The PDK used here is ASAP7 with modified .lib files: the timing, capacitance and power values were changed, while the .lef, .gds and wire RC files are unchanged. All results below are for the modified .lib, and differ from what the original PDK gives.

$ cat src/rtl/fifo_salida_pkg.sv
// Shared definitions for the output-side FIFOs behind the 4-way arbiter:
// default geometry, status thresholds and the destination encoding.
package fifo_salida_pkg;

  // Default storage geometry: 4 words of 6 bits.
  localparam int unsigned DefDataWidth = 6;
  localparam int unsigned DefAddrWidth = 2;

  // Default status thresholds, in words held.
  localparam int unsigned DefAfullThr  = 3;
  localparam int unsigned DefAemptyThr = 1;

  // One FIFO instance per arbiter destination.
  localparam int unsigned NumDest = 4;

  // Destination encoding shared with the arbiter.
  typedef enum logic [1:0] {
    DestZero  = 2'd0,
    DestOne   = 2'd1,
    DestTwo   = 2'd2,
    DestThree = 2'd3
  } dest_e;

  // True when both thresholds are meaningful for the given depth.
  function automatic bit thr_legal(input int unsigned afull_thr,
                                   input int unsigned aempty_thr,
                                   input int unsigned depth);
    return (afull_thr >= 1) && (afull_thr <= depth) && (aempty_thr <= depth - 1);
  endfunction

endpackage

$ cat src/rtl/mem_fifo.sv
// DEPTH x DATA_WIDTH register-file storage for fifo_salida.
// Synchronous write port, asynchronous (combinational) read port.
module mem_fifo #(
  parameter int unsigned DATA_WIDTH = 6,
  parameter int unsigned ADDR_WIDTH = 2
) (
  input  logic                  clk,
  input  logic                  wr_en,
  input  logic [ADDR_WIDTH-1:0] wr_addr,
  input  logic [DATA_WIDTH-1:0] wr_data,
  input  logic [ADDR_WIDTH-1:0] rd_addr,
  output logic [DATA_WIDTH-1:0] rd_data
);

  localparam int unsigned DEPTH = 1 << ADDR_WIDTH;

  // Contents are don't-care after reset, so the array carries no reset.
  logic [DATA_WIDTH-1:0] mem_q [DEPTH];

  // Write the addressed word on an enabled clock edge.
  always_ff @(posedge clk) begin
    if (wr_en) begin
      mem_q[wr_addr] <= wr_data;
    end
  end

  // Read port is a plain mux so the owner can register it in one edge.
  always_comb begin
    rd_data = mem_q[rd_addr];
  end

endmodule

$ cat src/rtl/fifo_salida.sv
// Output-side FIFO terminating one destination of the arbiter's push
// interface. Holds pointers, occupancy, status flags and the sticky error
// flag; storage lives in mem_fifo. Read data is registered (pop -> data in
// one edge) and there is no empty bypass.
module fifo_salida
  import fifo_salida_pkg::*;
#(
  parameter int unsigned DATA_WIDTH = DefDataWidth,
  parameter int unsigned ADDR_WIDTH = DefAddrWidth,
  parameter int unsigned AFULL_THR  = DefAfullThr,
  parameter int unsigned AEMPTY_THR = DefAemptyThr
) (
  input  logic                  clk,
  input  logic                  reset,
  input  logic                  push,
  input  logic [DATA_WIDTH-1:0] data_in,
  input  logic                  pop,
  output logic [DATA_WIDTH-1:0] data_out,
  output logic                  valid_out,
  output logic                  empty,
  output logic                  full,
  output logic                  almost_full,
  output logic                  almost_empty,
  output logic                  error_out
);

  localparam int unsigned DEPTH = 1 << ADDR_WIDTH;
  localparam int unsigned CNT_W = ADDR_WIDTH + 1;

  // Reject meaningless thresholds while elaborating.
  if (!thr_legal(AFULL_THR, AEMPTY_THR, DEPTH)) begin : g_bad_thr
    $error("fifo_salida: AFULL_THR must be 1..DEPTH and AEMPTY_THR 0..DEPTH-1");
  end

  logic [ADDR_WIDTH-1:0] wr_ptr_q, wr_ptr_d;
  logic [ADDR_WIDTH-1:0] rd_ptr_q, rd_ptr_d;
  logic [CNT_W-1:0]      count_q, count_d;
  logic [DATA_WIDTH-1:0] data_out_q, data_out_d;
  logic                  valid_q, valid_d;
  logic                  error_q, error_d;

  logic                  push_ok;
  logic                  pop_ok;
  logic [DATA_WIDTH-1:0] rd_data;

  mem_fifo #(
    .DATA_WIDTH (DATA_WIDTH),
    .ADDR_WIDTH (ADDR_WIDTH)
  ) u_mem (
    .clk     (clk),
    .wr_en   (push_ok),
    .wr_addr (wr_ptr_q),
    .wr_data (data_in),
    .rd_addr (rd_ptr_q),
    .rd_data (rd_data)
  );

  // Status flags decode straight from the registered occupancy.
  always_comb begin
    empty        = (count_q == '0);
    full         = (count_q == CNT_W'(DEPTH));
    almost_full  = (32'(count_q) >= AFULL_THR);
    almost_empty = (32'(count_q) <= AEMPTY_THR);
  end

  // Accept decisions and next-state for pointers, count, read data and error.
  always_comb begin
    // At full a same-edge pop frees the slot the push needs; at empty the
    // pop is refused even if a push arrives, since there is no bypass.
    pop_ok  = pop && !empty;
    push_ok = push && (!full || pop);

    wr_ptr_d   = push_ok ? wr_ptr_q + 1'b1 : wr_ptr_q;
    rd_ptr_d   = pop_ok  ? rd_ptr_q + 1'b1 : rd_ptr_q;
    data_out_d = pop_ok  ? rd_data : data_out_q;
    valid_d    = pop_ok;

    count_d = count_q;
    unique case ({push_ok, pop_ok})
      2'b10:   count_d = count_q + 1'b1;
      2'b01:   count_d = count_q - 1'b1;
      default: count_d = count_q;
    endcase

    error_d = error_q || (push && !push_ok) || (pop && !pop_ok);
  end

  // State registers; reset clears everything without waiting for a clock.
  always_ff @(posedge clk or posedge reset) begin
    if (reset) begin
      wr_ptr_q   <= '0;
      rd_ptr_q   <= '0;
      count_q    <= '0;
      data_out_q <= '0;
      valid_q    <= 1'b0;
      error_q    <= 1'b0;
    end else begin
      wr_ptr_q   <= wr_ptr_d;
      rd_ptr_q   <= rd_ptr_d;
      count_q    <= count_d;
      data_out_q <= data_out_d;
      valid_q    <= valid_d;
      error_q    <= error_d;
    end
  end

  // Drive registered outputs.
  always_comb begin
    data_out  = data_out_q;
    valid_out = valid_q;
    error_out = error_q;
  end

endmodule

$ cat config.mk
export PLATFORM = asap7
export DESIGN_NAME = fifo_salida
export DESIGN_NICKNAME = d
export VERILOG_FILES = /design/src/rtl/fifo_salida_pkg.sv /design/src/rtl/mem_fifo.sv /design/src/rtl/fifo_salida.sv
export SDC_FILE = /design/constraint.sdc
export NUM_CORES = 1
export LEC_CHECK = 0
export BUFFER_PORTS_ARGS = -buffer_cell BUFx4_ASAP7_75t_R
export CAP_MARGIN = 25
export CORE_UTILIZATION = 25
export CORNER = TC
export DETAILED_ROUTE_END_ITERATION = 16
export GPL_TIMING_DRIVEN = 0
export PLACE_DENSITY = 0.48
export SLEW_MARGIN = 20
export SYNTH_ARGS = -nofsm -noshare
export SYNTH_HDL_FRONTEND = slang
export SYNTH_SLANG_ARGS = --single-unit
export TC_NLDM_LIB_FILES = /design/modified/asap7sc7p5t_AO_RVT_TT_nldm_211120.lib /design/modified/asap7sc7p5t_INVBUF_RVT_TT_nldm_220122.lib /design/modified/asap7sc7p5t_OA_RVT_TT_nldm_211120.lib /design/modified/asap7sc7p5t_SIMPLE_RVT_TT_nldm_211120.lib /design/modified/asap7sc7p5t_SEQ_RVT_TT_nldm_220123.lib
$ cat constraint.sdc
# times in ps, capacitances in fF
create_clock -name clk -period 220 [get_ports clk]
set_clock_uncertainty 15 [all_clocks]
set_input_delay 66 -clock clk [delete_from_list [all_inputs] [get_ports clk]]
set_output_delay 66 -clock clk [all_outputs]
set_load 2 [all_outputs]
$ cat asap7_excerpts/config.mk
# Excerpt of asap7/config.mk
# The design's config.mk overrides what is set with ?=.
export DONT_USE_CELLS          = *x1p*_ASAP7* *xp*_ASAP7*
export DONT_USE_CELLS          += SDF* ICG*
export IO_PLACER_H             ?= M4
export IO_PLACER_V             ?= M5
export PLACE_DENSITY ?= 0.60
export MIN_ROUTING_LAYER       ?= M2
export MIN_CLK_ROUTING_LAYER   ?= M4
export MAX_ROUTING_LAYER       ?= M7
$ cat asap7_excerpts/tech.lef
# Excerpt of asap7/lef/asap7_tech_1x_201209.lef
LAYER M1
  TYPE ROUTING ;
  DIRECTION VERTICAL ;
  PITCH 0.036 ;
  WIDTH 0.018 ;
END M1
LAYER M2
  TYPE ROUTING ;
  DIRECTION HORIZONTAL ;
  WIDTH 0.018 ;
  PITCH 0.045 0.036 ;
END M2
LAYER M3
  TYPE ROUTING ;
  DIRECTION VERTICAL ;
  PITCH 0.036 ;
  WIDTH 0.018 ;
END M3
LAYER M4
  TYPE ROUTING ;
  DIRECTION HORIZONTAL ;
  PITCH 0.048 ;
  WIDTH 0.024 ;
END M4
LAYER M5
  TYPE ROUTING ;
  DIRECTION VERTICAL ;
  PITCH 0.048 ;
  WIDTH 0.024 ;
END M5
LAYER M6
  TYPE ROUTING ;
  DIRECTION HORIZONTAL ;
  PITCH 0.064 ;
  WIDTH 0.032 ;
END M6
LAYER M7
  TYPE ROUTING ;
  DIRECTION VERTICAL ;
  PITCH 0.064 ;
  WIDTH 0.032 ;
  TYPE ROUTING ;
  DIRECTION VERTICAL ;
END M7
# Excerpt of asap7/lef/asap7sc7p5t_28_R_1x_220121a.lef
SITE asap7sc7p5t
  CLASS CORE ;
  SIZE 0.054 BY 0.270 ;
END asap7sc7p5t
$ cat asap7_excerpts/setRC.tcl
# Excerpt of asap7/setRC.tcl
# kohm/um and fF/um, for estimates until the routed wires are extracted.
set_layer_rc -layer M2 -resistance 4.62311E-02 -capacitance 1.84542E-01
set_layer_rc -layer M3 -resistance 3.63251E-02 -capacitance 1.53955E-01
set_layer_rc -layer M4 -resistance 2.03083E-02 -capacitance 1.89434E-01
set_layer_rc -layer M5 -resistance 1.93005E-02 -capacitance 1.71593E-01
set_layer_rc -layer M6 -resistance 1.18619E-02 -capacitance 1.76146E-01
set_layer_rc -layer M7 -resistance 1.25311E-02 -capacitance 1.47030E-01
set_wire_rc -signal -resistance 3.23151E-02 -capacitance 1.73323E-01
set_wire_rc -clock -resistance 5.13971E-02 -capacitance 1.44549E-01
$ cat asap7_excerpts/modified/cells.lib
/* modified .lib: these are not the original PDK's values */
/* An excerpt, not the whole library; the values are the modified ones that the flow read. It holds,
   for a selection of cell families, the type with the most instances after synthesis (run 1). Some
   cells of the worst setup path after layout (run 1) are included. Delay tables are given for some
   arcs of that path, cut to the rows and columns near its slews and loads. Further tables are
   examples, with their first few index points only. Units and nominal conditions, the same in each
   file, are given once. Everything else is left out. */
/* /design/modified/asap7sc7p5t_AO_RVT_TT_nldm_211120.lib (modified) */
library (asap7sc7p5t_AO_RVT_TT_nldm_211120) {
  delay_model : table_lookup;
  capacitive_load_unit (1,ff);
  leakage_power_unit : "1pW";
  time_unit : "1ps";
  voltage_unit : "1V";
  nom_voltage : 0.7;
  lu_table_template (delay_template_7x7_x1) {
    variable_1 : input_net_transition;
    variable_2 : total_output_net_capacitance;
  }
  power_lut_template (power_template_7x7_x1) {
    variable_1 : input_transition_time;
    variable_2 : total_output_net_capacitance;
  }
  cell (AO21x1_ASAP7_75t_R) {
    area : 0.08748;
    leakage_power () {
      value : 150.453;
    }
    pin (Y) {
      direction : output;
      function : "(A1 * A2) + (B)";
      timing () {
        related_pin : "A1";
        timing_sense : positive_unate;
        timing_type : combinational;
        cell_rise (delay_template_7x7_x1) {
          index_1 ("5, 10");
          index_2 ("0.72, 1.44");
          values ( \
            "9.42396, 11.2736", \
            "10.0502, 11.8989" \
          );
        }
      }
      internal_power () {
        related_pin : "B";
        when : "(!A1 * !A2)";
        rise_power (power_template_7x7_x1) {
          index_1 ("5, 10");
          index_2 ("0.72, 1.44");
          values ( \
            "0.141501, 0.147176", \
            "0.135677, 0.141032" \
          );
        }
      }
    }
    pin (A1) {
      direction : input;
      capacitance : 0.489302;
    }
    pin (A2) {
      direction : input;
      capacitance : 0.501618;
    }
    pin (B) {
      direction : input;
      capacitance : 0.502249;
    }
  }
}
/* /design/modified/asap7sc7p5t_INVBUF_RVT_TT_nldm_220122.lib (modified) */
library (asap7sc7p5t_INVBUF_RVT_TT_nldm_211120) {
  lu_table_template (delay_template_7x7_x1) {
    variable_1 : input_net_transition;
    variable_2 : total_output_net_capacitance;
  }
  cell (BUFx2_ASAP7_75t_R) {
    area : 0.0729;
    leakage_power () {
      value : 165.075;
    }
    pin (Y) {
      direction : output;
      function : "A";
    }
    pin (A) {
      direction : input;
      capacitance : 0.550307;
    }
  }
  cell (BUFx4_ASAP7_75t_R) {
    area : 0.10206;
    pin (Y) {
      direction : output;
      function : "A";
      timing () {
        related_pin : "A";
        timing_sense : positive_unate;
        timing_type : combinational;
        cell_fall (delay_template_7x7_x1) {
          index_1 ("10, 20, 40");
          index_2 ("2.88, 5.76");
          values ( \
            "15.8996, 17.966", \
            "17.9393, 20.0128", \
            "22.1796, 24.2505" \
          );
        }
      }
    }
    pin (A) {
      direction : input;
      capacitance : 0.554914;
    }
  }
  cell (BUFx6f_ASAP7_75t_R) {
    area : 0.1458;
    pin (Y) {
      direction : output;
      function : "A";
      timing () {
        related_pin : "A";
        timing_sense : positive_unate;
        timing_type : combinational;
        cell_fall (delay_template_7x7_x1) {
          index_1 ("5, 10, 20, 40");
          index_2 ("5.76, 11.52, 23.04");
          values ( \
            "10.3195, 12.4625, 16.2879", \
            "11.3636, 13.5111, 17.3423", \
            "13.383, 15.5306, 19.3528", \
            "16.8733, 19.0956, 22.9491" \
          );
        }
      }
    }
    pin (A) {
      direction : input;
      capacitance : 1.23896;
    }
  }
  cell (INVx1_ASAP7_75t_R) {
    area : 0.04374;
    leakage_power () {
      value : 94.1322;
    }
    pin (Y) {
      direction : output;
      function : "!A";
      timing () {
        related_pin : "A";
        timing_sense : negative_unate;
        timing_type : combinational;
        cell_fall (delay_template_7x7_x1) {
          index_1 ("10, 20, 40, 80");
          index_2 ("0.72, 1.44");
          values ( \
            "7.48163, 9.85481", \
            "9.80292, 12.9731", \
            "12.8709, 17.2879", \
            "16.8368, 23.0064" \
          );
        }
      }
    }
    pin (A) {
      direction : input;
      capacitance : 0.570334;
    }
  }
}
/* /design/modified/asap7sc7p5t_OA_RVT_TT_nldm_211120.lib (modified) */
library (asap7sc7p5t_OA_RVT_TT_nldm_211120) {
  lu_table_template (delay_template_7x7_x1) {
    variable_1 : input_net_transition;
    variable_2 : total_output_net_capacitance;
  }
  power_lut_template (power_template_7x7_x1) {
    variable_1 : input_transition_time;
    variable_2 : total_output_net_capacitance;
  }
  cell (OA21x2_ASAP7_75t_R) {
    area : 0.10206;
    leakage_power () {
      value : 149.37;
    }
    pin (Y) {
      direction : output;
      function : "(A1 * B) + (A2 * B)";
      timing () {
        related_pin : "A1";
        timing_sense : positive_unate;
        timing_type : combinational;
        cell_rise (delay_template_7x7_x1) {
          index_1 ("5, 10");
          index_2 ("1.44, 2.88");
          values ( \
            "20.4039, 23.9713", \
            "21.8751, 25.4401" \
          );
        }
      }
      internal_power () {
        related_pin : "B";
        when : "(!A1 * A2)";
        rise_power (power_template_7x7_x1) {
          index_1 ("5, 10");
          index_2 ("1.44, 2.88, 5.76");
          values ( \
            "0.171632, 0.179926, 0.188341", \
            "0.167973, 0.176017, 0.184647" \
          );
        }
      }
    }
    pin (A1) {
      direction : input;
      capacitance : 0.576871;
    }
    pin (A2) {
      direction : input;
      capacitance : 0.608287;
    }
    pin (B) {
      direction : input;
      capacitance : 0.59556;
    }
  }
}
/* /design/modified/asap7sc7p5t_SIMPLE_RVT_TT_nldm_211120.lib (modified) */
library (asap7sc7p5t_SIMPLE_RVT_TT_nldm_211120) {
  lu_table_template (delay_template_7x7_x1) {
    variable_1 : input_net_transition;
    variable_2 : total_output_net_capacitance;
  }
  cell (AND3x1_ASAP7_75t_R) {
    area : 0.08748;
    leakage_power () {
      value : 157.186;
    }
    pin (Y) {
      direction : output;
      function : "(A * B * C)";
      timing () {
        related_pin : "A";
        timing_sense : positive_unate;
        timing_type : combinational;
        cell_rise (delay_template_7x7_x1) {
          index_1 ("5, 10");
          index_2 ("0.72, 1.44");
          values ( \
            "14.8942, 17.4662", \
            "15.7753, 18.3795" \
          );
        }
      }
    }
    pin (A) {
      direction : input;
      capacitance : 0.619243;
    }
    pin (B) {
      direction : input;
      capacitance : 0.580666;
    }
    pin (C) {
      direction : input;
      capacitance : 0.579904;
    }
  }
  cell (NAND2x1_ASAP7_75t_R) {
    area : 0.08748;
    leakage_power () {
      value : 84.849;
    }
    pin (Y) {
      direction : output;
      function : "(!A) + (!B)";
    }
    pin (A) {
      direction : input;
      capacitance : 0.861459;
    }
    pin (B) {
      direction : input;
      capacitance : 0.861588;
    }
  }
  cell (NAND3x1_ASAP7_75t_R) {
    area : 0.16038;
    pin (Y) {
      direction : output;
      function : "(!A) + (!B) + (!C)";
      timing () {
        related_pin : "C";
        timing_sense : negative_unate;
        timing_type : combinational;
        cell_rise (delay_template_7x7_x1) {
          index_1 ("10, 20");
          index_2 ("1.44, 2.88, 5.76");
          values ( \
            "12.4029, 16.2491, 23.7875", \
            "14.7155, 18.6094, 26.1896" \
          );
        }
      }
    }
    pin (A) {
      direction : input;
      capacitance : 1.12541;
    }
    pin (B) {
      direction : input;
      capacitance : 1.09649;
    }
    pin (C) {
      direction : input;
      capacitance : 1.05096;
    }
  }
  cell (NOR2x1_ASAP7_75t_R) {
    area : 0.08748;
    leakage_power () {
      value : 139.507;
    }
    pin (Y) {
      direction : output;
      function : "(!A * !B)";
      timing () {
        related_pin : "A";
        timing_sense : negative_unate;
        timing_type : combinational;
        cell_rise (delay_template_7x7_x1) {
          index_1 ("5, 10, 20");
          index_2 ("0.72, 1.44, 2.88");
          values ( \
            "6.83716, 8.90402, 12.9758", \
            "7.94484, 10.028, 14.1209", \
            "9.70351, 12.0216, 16.1364" \
          );
        }
      }
    }
    pin (A) {
      direction : input;
      capacitance : 0.911238;
    }
    pin (B) {
      direction : input;
      capacitance : 0.925634;
    }
  }
  cell (OR3x1_ASAP7_75t_R) {
    area : 0.08748;
    leakage_power () {
      value : 100.762;
    }
    pin (Y) {
      direction : output;
      function : "(A) + (B) + (C)";
      timing () {
        related_pin : "A";
        timing_sense : positive_unate;
        timing_type : combinational;
        cell_rise (delay_template_7x7_x1) {
          index_1 ("5, 10");
          index_2 ("0.72, 1.44, 2.88");
          values ( \
            "13.3047, 16.365, 22.1807", \
            "14.9804, 18.0349, 23.8598" \
          );
        }
      }
    }
    pin (A) {
      direction : input;
      capacitance : 0.520528;
    }
    pin (B) {
      direction : input;
      capacitance : 0.486695;
    }
    pin (C) {
      direction : input;
      capacitance : 0.486946;
    }
  }
  cell (TIEHIx1_ASAP7_75t_R) {
    area : 0.04374;
    leakage_power () {
      value : 0.973285;
    }
    pin (H) {
      direction : output;
      function : "1";
    }
  }
  cell (XNOR2x2_ASAP7_75t_R) {
    area : 0.16038;
    leakage_power () {
      value : 430.497;
    }
    pin (Y) {
      direction : output;
      function : "(A * B) + (!A * !B)";
      timing () {
        related_pin : "A";
        timing_sense : positive_unate;
        timing_type : combinational;
        when : "B";
        cell_rise (delay_template_7x7_x1) {
          index_1 ("5, 10, 20");
          index_2 ("1.44, 2.88, 5.76");
          values ( \
            "21.8972, 25.5927, 31.939", \
            "23.0518, 26.7467, 33.0943", \
            "25.2998, 28.9825, 35.3065" \
          );
        }
      }
    }
    pin (A) {
      direction : input;
      capacitance : 1.0991;
    }
    pin (B) {
      direction : input;
      capacitance : 1.06259;
    }
  }
}
/* /design/modified/asap7sc7p5t_SEQ_RVT_TT_nldm_220123.lib (modified) */
library (asap7sc7p5t_SEQ_RVT_TT_nldm_220123) {
  lu_table_template (delay_template_7x7) {
    variable_1 : input_net_transition;
    variable_2 : total_output_net_capacitance;
  }
  power_lut_template (passive_power_template_7x1) {
    variable_1 : input_transition_time;
  }
  cell (DFFASRHQNx1_ASAP7_75t_R) {
    area : 0.37908;
    pin (QN) {
      direction : output;
      function : "IQN";
      timing () {
        related_pin : "CLK";
        timing_sense : non_unate;
        timing_type : rising_edge;
        cell_fall (delay_template_7x7) {
          index_1 ("10, 20");
          index_2 ("0.72, 1.44");
          values ( \
            "29.7153, 32.9218", \
            "31.5619, 34.7693" \
          );
        }
      }
    }
    pin (CLK) {
      direction : input;
      capacitance : 0.467528;
    }
    pin (D) {
      direction : input;
      capacitance : 0.567296;
    }
    pin (RESETN) {
      direction : input;
      capacitance : 0.747188;
    }
    pin (SETN) {
      direction : input;
      capacitance : 1.09024;
    }
    ff (IQN,IQNN) {
      clear : "!SETN";
      clocked_on : "CLK";
      next_state : "!D";
      preset : "!RESETN";
    }
  }
  cell (DFFHQNx1_ASAP7_75t_R) {
    area : 0.2916;
    leakage_power () {
      value : 314.74;
    }
    pin (QN) {
      direction : output;
      function : "IQN";
    }
    pin (CLK) {
      direction : input;
      capacitance : 0.479483;
      internal_power () {
        when : "(!D * !QN)";
        fall_power (passive_power_template_7x1) {
          index_1 ("5, 10, 20");
          values ( \
            "0.654174, 0.650262, 0.643537" \
          );
        }
      }
    }
    pin (D) {
      direction : input;
      capacitance : 0.56441;
    }
    ff (IQN,IQNN) {
      clocked_on : "CLK";
      next_state : "!D";
    }
  }
}
The following results are with the modified .lib, not the original.
-- After elaboration in Yosys (flattened, before gate mapping)
Memories as Yosys holds them, arrays and structs flattened. A register that Yosys moved wholly into a read port is not among the register bits.
Cells that the tools add are included.
- $lt $le $gt $ge: 2
- add/sub/neg operators: 4
- shift operators: 0
- divide/modulo/power cells: 0
- muxes and demuxes: 3
- equality and inequality tests: 3
- reduce and logical (&&, ||, !) cells: 13
- $mul: 0
- bitwise operators: 0
- operator list (cell ; count):
    3-bit one-hot mux with 2 select lines ; 1
    2-bit by 1-bit adder with 2-bit output (second input constant) ; 2
    1-bit logical AND ; 4
    1-bit zero test ; 4
    3-bit by 1-bit adder with 3-bit output (second input constant) ; 1
    3-bit == test (second input constant) ; 1
    3-bit by 2-bit >= comparator with 1-bit output (second input constant) ; 1
    3-bit by 1-bit <= comparator with 1-bit output (second input constant) ; 1
    3-bit zero test ; 1
    1-bit logical OR ; 3
    3-bit by 1-bit subtractor with 3-bit output (second input constant) ; 1
    2-bit by 1-bit == test with 1-bit output (second input constant) ; 1
    2-bit == test (second input constant) ; 1
    1-bit 2-to-1 mux ; 2
    2-bit nonzero test ; 1
- latch bits: 0
- RAM bits: 24
- logic and storage cells: 31
- memories: 1
- register bits after elaboration: 9
- input bits: 10
- memory bits (read-only): 0
- output and inout bits: 12
- memory list (name ; depth ; bits a word ; read ports ; clocked after memory_dff ; write ports ; line ; text):
    u_mem.mem_q ; 4 ; 6 ; 1 ; 1 ; 1 ; mem_fifo.sv:18 ; logic [DATA_WIDTH-1:0] mem_q [DEPTH];

-- Logic depth before layout (Yosys ltp)
Gate-level depths: netlist (run 1).
- depth after elaboration: 8
- depth in mapped cells: 6
- depth with buffers taken out: 4

-- Hierarchy
From an unflattened synthesis (run 1), not the netlist that was laid out.
- cells, all modules: 216
- area total of the unflattened synthesis: 28.679 sq um
- modules (own cells, without submodules) (module ; times used ; cells an instance ; area each (sq um) ; sequential area each (sq um)):
    mem_fifo ; 1 ; 137 ; 17.496 ; 6.998
    fifo_salida ; 1 ; 79 ; 11.183 ; 5.686

-- Worst setup path before layout (run 1)
No wires, ideal clock.
- kind: input to register
- start point: input push
- end point: memory u_mem.mem_q[3][0]
- library setup time: 9.6 ps
- buffers on the path: 0
- stages on the path: 4
- data required time: 195.4 ps
- arrival: 157.7 ps
- setup slack: 37.7 ps
- cell sequence: INVx1 OR3x1 NOR2x1 OA21x2
- longest elaborated chain between the ends: 3
- ends and longest elaborated chain (what ; line ; text):
    start, declared ; fifo_salida.sv:15 ; input logic push,
    1-bit logical AND ; fifo_salida.sv:71 ; push_ok = push && (!full || pop);
    1-bit 2-to-1 mux ; mem_fifo.sv:22 ; if (wr_en) begin
    1-bit 2-to-1 mux (not written as such) ; mem_fifo.sv:23 ; mem_q[wr_addr] <= wr_data;
    end, declared ; mem_fifo.sv:18 ;
No other way between the ends.

-- Final worst setup path (run 1)
- start point: register count_q[1]
- end point: output empty
- longest elaborated chain between the ends: 1
- ends and longest elaborated chain (what ; line ; text):
    start, declared ; fifo_salida.sv:37 ; logic [CNT_W-1:0] count_q, count_d;
    start signal, assigned ; fifo_salida.sv:100 ; count_q <= count_d;
    3-bit zero test ; fifo_salida.sv:60 ; empty = (count_q == '0);
    end, declared ; fifo_salida.sv:20 ; output logic empty,
No other way between the ends.

-- The excerpt's cells in the synthesized netlist (run 1)
- instances and area (cell ; count ; area (sq um)):
    INVx1 ; 29 ; 1.268
    DFFHQNx1 ; 24 ; 6.998
    AO21x1 ; 22 ; 1.925
    DFFASRHQNx1 ; 15 ; 5.686
    OR3x1 ; 15 ; 1.312
    OA21x2 ; 14 ; 1.429
    NAND2x1 ; 14 ; 1.225
    AND3x1 ; 10 ; 0.875
    NOR2x1 ; 9 ; 0.787
    BUFx2 ; 4 ; 0.292
    BUFx6f ; 3 ; 0.437
    XNOR2x2 ; 2 ; 0.321
    NAND3x1 ; 1 ; 0.160
    TIEHIx1 ; 1 ; 0.044
    other types (18) ; 44 ; 5.336
    all cells ; 207 ; 28.096

-- Cell delays on the worst setup path of the routed design (run 1)
Loads are pin plus wire capacitance. Wire resistance can move a delay away from a plain table lookup.
- kind: register to output
- launch clock arrival: 29.3 ps
- arc by arc (cell ; timing arc ; edge in and out ; wire delay to the input (ps) ; input transition (ps) ; fanout ; output load (fF) ; arc delay (ps)):
    DFFASRHQNx1 ; CLK -> QN ; rise -> fall ; 0.0 ; 19.8 ; 1 ; 1.30 ; 34.1
    BUFx6f ; A -> Y ; fall -> fall ; 0.1 ; 14.5 ; 9 ; 8.18 ; 12.4
    NAND3x1 ; C -> Y ; fall -> rise ; 1.9 ; 10.7 ; 3 ; 2.30 ; 14.8
    INVx1 ; A -> Y ; rise -> fall ; 0.1 ; 21.0 ; 2 ; 1.09 ; 11.6
    BUFx4 ; A -> Y ; fall -> fall ; 0.1 ; 12.4 ; 1 ; 2.15 ; 15.8
- arrival: 120.3 ps
- data required time: 139.0 ps
- setup slack: 18.7 ps

The following results are with the modified .lib, not the original.
==> impl_results.md, run 1 <==
* Clock Path Buffers at 2
* Top routing layer used: M5
* P_leak at 31.7 nW
* CP max-delay cell: DFFASRHQNx1
* DRT Pass-1 Iters at 4
* Pwr Density at 33,800 mW/mm2
* Final hold vios at 0
* Top post-synthesis cells by count: INVx1, DFFHQNx1, AO21x1
* Dpl ws at 9.89 ps
* Die height at 12.6 um
* Synth Instances at 207
* Worst Tran Pin Value at 125 ps
* Detailed Route Iter0 Violations at 39
* Synth top area cells: DFFHQNx1, DFFASRHQNx1, AO21x1
* Status: finished clean
* Synth-to-layout area growth at 19.9%
* Setup Buffers After CTS at 0
* # Max-Cap Violations at 0
* Vias in the first global route at 1,680
* Crit-path cells: BUFx6f, NAND3x1, INVx1, BUFx4
* Final cycle utilization of the critical path at 0.915
* Top-count cell post-synth: INVx1
* Worst Hold Depth at 2
* M3 wire length at 231 um
* Fin worst setup slack at 18.7 ps
* Clk pin slew, worst setup/hold paths at 20 ps
* Number of remaining DRC errors at 0
* Setup TNS at 0 ps
* Sequential cell area fraction in the yosys report at 0.451
* Post-detail-place hpwl at 396 um
* Clk sinks at 39
* Hold crit path type: reg -> reg
* Clk Latency, worst-skew pair at 30 ps
* PostCTS Resize Cnt at 0
* TritonCTS buffer count at 5
* CTS tree: done
* Async SR Flop Fraction at 0.385
* H-tree Lvls at 2
* Wl on M2 at 221 um
* Most used DFF post-synth: DFFHQNx1
* Slew Limit Headroom at 0.610
* Antenna cell count at 0
* Final #Nets at 259
* Achievable Freq at 4.97 GHz
* CP startpoint kind: flop
* CP Class: reg -> out
* RSZ-0062 raised after global routing: false
* Vias per Instance at 5.65
* Routed len/inst at 1.53 um
* Yosys top cell area share at 0.249
* Die width at 12.6 um
* Multi-input combinational cell area at 12.6 um2
* Routed via count at 1,842
* FP Rows at 38
* Core Util, Final at 0.312
* Mapped cell area at 28.1 um2
* Largest area contributor in the netlist: DFFHQNx1
* Final Slew Violations at 0
* CP Max Fanout at 9
* Routed WL at 499 um
* Largest net degree at the start of global routing at 16
* Yosys warnings at 1
* Synth unique cells at 32
* Final worst path period need at 201 ps
* # IOs at 22
* DR WL M4 at 24 um
* ANT nets after route at 0
* Post-CTS Hold Fix Bufs at 0
* Critical path required time at 139 ps
* Arrival @ worst endpoint at 120 ps
* Total gr overflow at 0
* Share of post-route cells with drive strength above 1 at 0.328
* FF-to-FF path depth at 4
* Setup-failing EPs final at 0
* I/O Buffers at 21
* Fillers at 542
* Crit. End Element: output port
* Avg Synthesized Cell Area at 0.136 um2
* Root Buffer: BUFx2
* Gp weighted congestion at 0.524
* Initial Utilization at 0.260
* CORE AREA at 108 um2
* Seq. cell area at 12.7 um2
* #FFs+latches synth at 39
* Maximum vdd drop at 9.14 mV
* Max incr delay on CP at 34 ps
* Total die area at 159 um2
* First-pass GRT wire length at 827 um
* Global Route Usage Sum at 0.0406
==> layer usage <==
layer | GRT usage | vias to the layer above
M2 | 0.0952 | 1013
M4 | 0.0116 | 18
M6 | 0 | 0
M3 | 0.0742 | 55
M1 | - | 756
M7 | 0 | -
M5 | 0.0188 | 0
==> cells in the final DEF (no fill, tap or decap) <==
| cell type | n |
|---|---|
| BUFx12f | 1 |
| INVx1 | 29 |
| INVx2 | 2 |
| AND2x2 | 2 |
| XOR2x2 | 2 |
| BUFx4 | 21 |
| BUFx6f | 3 |
| AO21x1 | 22 |
| BUFx4f | 3 |
| TIEHIx1 | 15 |
| NAND3x1 | 1 |
| OR4x1 | 2 |
| XNOR2x1 | 1 |
| BUFx2 | 10 |
| OAI21x1 | 3 |
| AND4x2 | 1 |
| XNOR2x2 | 2 |
| AOI21x1 | 6 |
| INVx3 | 2 |
| BUFx3 | 1 |
| OR3x1 | 15 |
| OA211x2 | 13 |
| AND3x2 | 1 |
| NOR2x1 | 9 |
| AND3x1 | 10 |
| NAND2x1 | 14 |
| OA21x2 | 14 |
| OA31x2 | 1 |
| DFFASRHQNx1 | 15 |
| OR3x2 | 1 |
| DFFHQNx1 | 24 |
| AO221x1 | 2 |
| NAND2x2 | 2 |
==> metrics by stage <==
| stage | total power, mW | hold WS, ps | area, um2 | instances |
|---|---|---|---|---|
| 2_1_floorplan | 0.951 | 18.9 | 28.7 | 221 |
| 3_3_place_gp | 1.04 | 21.5 | 33.1 | 318 |
| 3_5_place_dp | 1.05 | 21.4 | 33.1 | 318 |
| 4_1_cts | 1.15 | 21.3 | 33.7 | 326 |
| 5_1_grt | 1.18 | 23.0 | 33.7 | 326 |
| 6_report | 1.14 | 21.4 | 33.7 | 326 |
==> final timing paths <==
check / startpoint / endpoint / slack (ps)
worst max-delay path: count_q[1] / empty / 19
worst min-delay path: u_mem.mem_q[1][0] / u_mem.mem_q[1][0] / 21
worst max register to register: rd_ptr_q[0] / data_out[1] / 51
worst min register to register: u_mem.mem_q[1][0] / u_mem.mem_q[1][0] / 21
max in group asynchronous: reset / wr_ptr_q[1] / 109
min in group asynchronous: reset / error_out / 62
==> layout make-up <==
class,instances,area share
Buffer,11,0.0389
Multi-Input combinational cell,124,0.374
Tie cell,15,0.0195
Clock inverter,1,0.00216
Inverter,32,0.0433
Timing Repair Buffer,21,0.0636
Clock buffer,7,0.0164
Tap cell,76,0.0658
Sequential cell,39,0.376
==> sequential cells by signal (all words and copies together), names as in the netlist <==
name         count
count_q          3
data_out         6
error_out        1
rd_ptr_q         2
u_mem.mem_q     24
valid_out        1
wr_ptr_q         2
==> report_power, final <==
group	switching (mW)	internal [mW]	leakage, nW
combinational	0.224	0.321	19.6
sequential	0.0571	0.431	11.2
clock	0.0685	0.0367	0.801
==> critical path, delay by kind of cell, from the launching register on <==
kind	cells	cell delay, ps
buffers and inverters	3	40
DFF	1	34
and+or+nand+nor	1	15
==> cell families after synthesis <==
family | Yosys count | share of synthesized area
compound gates | 61 | 0.229
flops | 39 | 0.451
xor+xnor | 5 | 0.0291
other cells | 1 | 0.00156
simple gates | 58 | 0.190
buf+inv | 43 | 0.0986
No activity file was read; power rests on OpenSTA's default activity.
==> run 2, diff against run 1 <==
--- a/config.mk
+++ b/config.mk
@@ -7,11 +7,13 @@
 export LEC_CHECK = 0
 export BUFFER_PORTS_ARGS = -buffer_cell BUFx4_ASAP7_75t_R
 export CAP_MARGIN = 25
+export CELL_PAD_IN_SITES_DETAIL_PLACEMENT = 2
+export CELL_PAD_IN_SITES_GLOBAL_PLACEMENT = 2
 export CORE_UTILIZATION = 25
 export CORNER = TC
 export DETAILED_ROUTE_END_ITERATION = 16
 export GPL_TIMING_DRIVEN = 0
-export PLACE_DENSITY = 0.48
+export PLACE_DENSITY = 0.61
 export SLEW_MARGIN = 20
 export SYNTH_ARGS = -nofsm -noshare
 export SYNTH_HDL_FRONTEND = slang
The following results are with the modified .lib, not the original.
==> impl_results.md, run 2 (same netlist as run 1, synthesis figures left out) <==
* Status: finished clean
* PostCTS Resize Cnt at 0
* Clk pin slew, worst setup/hold paths at 22 ps
* Total gr overflow at 0
* Synth-to-layout area growth at 20.7%
* Final worst path period need at 202 ps
* Reg-to-reg startpoint: rd_ptr_q[0]
* Setup-failing EPs final at 0
* CP Max Fanout at 8
* Crit. End Element: output port
* Achievable Freq at 4.94 GHz
* Worst Tran Pin Value at 125 ps
* Vias in the first global route at 1,804
* CORE AREA at 108 um2
* Most frequent cells in the layout: INVx1, DFFHQNx1, AO21x1, BUFx4
* Number of remaining DRC errors at 0
* Cell Area, Placed at 33.1 um2
* ANT nets after route at 0
* Total power at 1.17 mW
* Worst Hold Depth at 2
* Endpoint, Worst Hold: u_mem.mem_q[1][3]
* First-pass GRT wire length at 927 um
* Routed len/inst at 1.75 um
* # IOs at 22
* Gp weighted congestion at 0.523
* Initial Utilization at 0.260
* CP startpoint kind: flop
* Commonest non-fill, non-tap cell in the layout: INVx1
* TritonCTS buffer count at 5
* Seq pwr share at 0.416
* Vias per Instance at 5.67
* Hold crit path type: reg -> reg
* Pwr Density at 34,500 mW/mm2
* Final Slew Violations at 0
* Clk sinks at 39
* Internal power at 0.809 mW
* Global Route Usage Sum at 0.0461
* Die width at 12.6 um
* Slew Limit Headroom at 0.608
* Share of post-route cells with drive strength above 1 at 0.328
* Setup Buffers After CTS at 0
* Maximum vdd drop at 9.00 mV
* Detailed Route Iter0 Violations at 40
* Number of flip-flops in the largest register at 24
* RR Endpoint: data_out[0]
* Register with the most flip-flops: u_mem.mem_q
* Setup TNS at 0 ps
* CP Class: reg -> out
* Final #Nets at 259
* Total die area at 159 um2
* FP Rows at 38
* Clk Latency, worst-skew pair at 30 ps
* Antenna cell count at 0
* Switching power at 0.361 mW
* FF-to-FF path depth at 4
* Combinational share of power at 0.473
* Largest net degree at the start of global routing at 16
* Clock share of power at 0.111
* I/O Buffers at 21
* Cell area after layout at 33.9 um2
* Switching Fraction at 0.308
* # Max-Cap Violations at 0
* P_leak at 32.1 nW
* DRT Pass-1 Iters at 2
* Post-detail-place hpwl at 442 um
* Root Buffer: BUFx2
* CTS tree: done
* Hold Startpoint: u_mem.mem_q[1][3]
* Final hold vios at 0
* Post-CTS Hold Fix Bufs at 0
* Critical path required time at 139 ps
* Clock Path Buffers at 2
* Routed WL at 570 um
* Final cycle utilization of the critical path at 0.920
* RSZ-0062 raised after global routing: false
* Worst reg2reg setup slack at 41 ps
* Die height at 12.6 um
* Arrival @ worst endpoint at 121 ps
* H-tree Lvls at 2
* Routed via count at 1,849
## run 2: cell types whose count changed in the layout (fill, tap and decap cells not counted)
cell     previous run  this run
BUFx16f             0         1
BUFx4f              3         2
## run 2: metal layers
metal | up-vias | GRT usage | share of wire | routed length (um)
M4 | 15 | 0.0121 | 0.030 | 17
M6 | 0 | 0 | 0 | 0
M5 | 0 | 0.0158 | 0.032 | 18
M1 | 757 | - | - | -
M3 | 53 | 0.0863 | 0.47 | 269
M7 | - | 0 | 0 | 0
M2 | 1024 | 0.112 | 0.46 | 264
## run 2: worst max-delay path, cell delays in order (launching register included)
cell         delay [ps]
DFFASRHQNx1          34
BUFx6f               13
INVx1                18
AO21x1               12
BUFx4                13
## run 2: metrics by stage
step | hold WS, ps | setup WS (ps) | util | instances
after global placement | 20.3 | 7.16 | 0.306 | 318
after global routing | 21.8 | 12.2 | 0.314 | 326
after floorplan | 18.9 | 37.7 | - | 221
after detailed placement | 20.5 | 6.99 | 0.306 | 318
final | 20.4 | 17.6 | 0.314 | 326
after CTS | 20.1 | 16.9 | 0.314 | 326
## run 2: worst max-delay path by stage
stage	startpoint	to	slack [ps]	cells after the start
after floorplan	push	u_mem.mem_q[3][0]	38	4
after global placement	push	u_mem.mem_q[3][3]	7	5
after detailed placement	push	u_mem.mem_q[3][3]	7	5
after CTS	count_q[0]	almost_full	17	4
after global routing	count_q[0]	almost_full	12	4
final	count_q[0]	almost_full	18	4
## run 2: cell type report
class                           instances  area [um2]
Fill cell                             612        74.1
Sequential cell                        39        12.7
Multi-Input combinational cell        124        12.6
Tap cell                               76        2.22
Timing Repair Buffer                   21        2.14
Inverter                               32        1.46
Buffer                                 11        1.31
Clock buffer                            7       0.758
Tie cell                               15       0.656
Clock inverter                          1      0.0729
## run 2: power groups by stage
| stage | Clock [mW] | Sequential [mW] | Combinational, mW |
|---|---|---|---|
| floorplan | 0 | 0.489 | 0.462 |
| global placement | 0 | 0.497 | 0.554 |
| detailed placement | 0 | 0.498 | 0.558 |
| CTS | 0.135 | 0.488 | 0.559 |
| global route | 0.140 | 0.493 | 0.585 |
| finish | 0.130 | 0.487 | 0.553 |
==> run 3, diff against run 2 <==
--- a/config.mk
+++ b/config.mk
@@ -9,11 +9,12 @@
 export CAP_MARGIN = 25
 export CELL_PAD_IN_SITES_DETAIL_PLACEMENT = 2
 export CELL_PAD_IN_SITES_GLOBAL_PLACEMENT = 2
-export CORE_UTILIZATION = 25
+export CORE_ASPECT_RATIO = 1.5
+export CORE_UTILIZATION = 39
 export CORNER = TC
 export DETAILED_ROUTE_END_ITERATION = 16
 export GPL_TIMING_DRIVEN = 0
-export PLACE_DENSITY = 0.61
+export PLACE_DENSITY = 0.85
 export SLEW_MARGIN = 20
 export SYNTH_ARGS = -nofsm -noshare
 export SYNTH_HDL_FRONTEND = slang
==> constraint.sdc (replaced) <==
# times in ps, capacitances in fF
create_clock -name clk -period 220 [get_ports clk]
set_clock_uncertainty 15 [all_clocks]
set_input_delay 22 -clock clk [delete_from_list [all_inputs] [get_ports clk]]
set_output_delay 22 -clock clk [all_outputs]
set_load 2 [all_outputs]
The following results are with the modified .lib, not the original.
==> impl_results.md, run 3 (same netlist as run 1, synthesis figures left out) <==
* Status: finished clean
* I/O Buffers at 21
* Clk sinks at 39
* Number of flip-flops in the largest register at 24
* Setup TNS at 0 ps
* Maximum vdd drop at 5.05 mV
* Non-Filler Instances at 336
* Final #Nets at 269
* Clock Path Buffers at 2
* Total power at 1.15 mW
* Largest net degree at the start of global routing at 16
* CP max-delay cell: DFFASRHQNx1
* Pwr Density at 33,500 mW/mm2
* Dpl ws at 45.6 ps
* Share of post-route cells with drive strength above 1 at 0.354
* Core Util, Final at 0.489
* # Max-Cap Violations at 0
* Initial Utilization at 0.399
* Gp weighted congestion at 0.536
* FF-to-FF path depth at 4
* Critical path required time at 232 ps
* ANT nets after route at 0
* Most frequent cells in the layout: INVx1, DFFHQNx1, AO21x1, BUFx4, BUFx2
* Post-detail-place hpwl at 440 um
* Final worst path period need at 177 ps
* Crit-path cells: INVx2, OA211x2, OR3x1, OA21x2
* Final hold vios at 0
* Worst Setup EP: data_out[2]
* Fillers at 477
* Cell area after layout at 34.4 um2
* First-pass GRT wire length at 951 um
* Clk pin slew, worst setup/hold paths at 21 ps
* Final Slew Violations at 0
* Hold Slack at 2.60 ps
* Crit. path cell count at 4
* # IOs at 22
* Delay-heaviest family, CP: compound AO/OA/AOI/OAI gates
* Worst Tran Pin Value at 135 ps
* Root Buffer: BUFx2
* WP buf/inv at 1
* P_leak at 32.6 nW
* Commonest non-fill, non-tap cell in the layout: INVx1
* Reg-to-reg startpoint: rd_ptr_q[0]
* Routed len/inst at 1.77 um
* CP Max Fanout at 8
* Die width at 8.93 um
* CORE AREA at 70.4 um2
* Setup Buffers After CTS at 0
* Achievable Freq at 5.64 GHz
* FP Rows at 38
* Routed via count at 1,927
* Global Route Usage Sum at 0.0707
* Worst reg2reg setup slack at 43 ps
* Total die area at 111 um2
* Total gr overflow at 0
* Number of remaining DRC errors at 0
* Vias per Instance at 5.74
* CP startpoint kind: flop
* Crit. Startpoint: rd_ptr_q[0]
* Max incr delay on CP at 48 ps
* CP Class: reg -> reg
* H-tree Lvls at 2
* Synth-to-layout area growth at 22.6%
* Final cycle utilization of the critical path at 0.806
* Hold crit path type: in -> reg
* # placed instances at 318
* Die height at 12.4 um
* Arrival @ worst endpoint at 189 ps
* RSZ-0062 raised after global routing: false
* Clk Latency, worst-skew pair at 31 ps
* DRT Pass-1 Iters at 3
* Register with the most flip-flops: u_mem.mem_q
* Slew Limit Headroom at 0.577
* RR Endpoint: data_out[2]
* Antenna cell count at 0
* Crit. End Element: flop
* Cell Area, Placed at 33.1 um2
* Routed WL at 594 um
* TritonCTS buffer count at 5
* Detailed Route Iter0 Violations at 43
* Vias in the first global route at 1,962
* Setup-failing EPs final at 0
* CTS tree: done
* Fin worst setup slack at 42.6 ps
==> run 3: cell type report <==
| cell class | instances | area [um2] | area share |
|---|---|---|---|
| buffer | 11 | 1.31 | 0.0381 |
| clock buffer | 6 | 0.481 | 0.0140 |
| clock inverter | 2 | 0.160 | 0.00466 |
| inverter | 32 | 1.46 | 0.0423 |
| multi-input combinational | 124 | 12.6 | 0.366 |
| sequential | 39 | 12.7 | 0.368 |
| tap | 76 | 2.22 | 0.0644 |
| tie | 15 | 0.656 | 0.0191 |
| timing repair buffer | 31 | 2.87 | 0.0834 |
==> run 3: worst min-delay path by stage <==
| stage | start | to | slack, ps | depth (start not counted) |
|---|---|---|---|---|
| finish | data_in[4] | u_mem.mem_q[1][4] | 3 | 3 |
| global route | data_in[4] | u_mem.mem_q[1][4] | 0.2 | 3 |
| CTS | data_in[5] | u_mem.mem_q[0][5] | 0.7 | 3 |
| detailed placement | u_mem.mem_q[1][2] | u_mem.mem_q[1][2] | 20 | 2 |
| global placement | u_mem.mem_q[1][4] | u_mem.mem_q[1][4] | 20 | 2 |
| floorplan | data_in[0] | u_mem.mem_q[1][0] | 11 | 1 |
==> run 3: metal layers <==
layer	GRT usage	wire length, um	vias to the layer above
M7	0	0	-
M4	0.0227	24	19
M2	0.126	209	1091
M3	0.164	334	41
M5	0.0305	26	0
M6	0	0	0
M1	-	-	776
==> run 3: power breakdown <==
group          total [mW]  switching [mW]  internal, mW
Sequential          0.488          0.0576         0.430
Clock               0.109          0.0733        0.0354
Combinational       0.557           0.233         0.323
==> run 3: worst reg2reg max path, stage delays in order (launching register included) <==
cell and delay [ps]:
DFFASRHQNx1 48, INVx2 21, OA211x2 41, OR3x1 31, OA21x2 18
==> run 3: what timing repair did <==
action                    4_1_cts  5_1_grt
hold buffers                    6        4
resized for setup               0        0
hold endpoints to repair       14        7
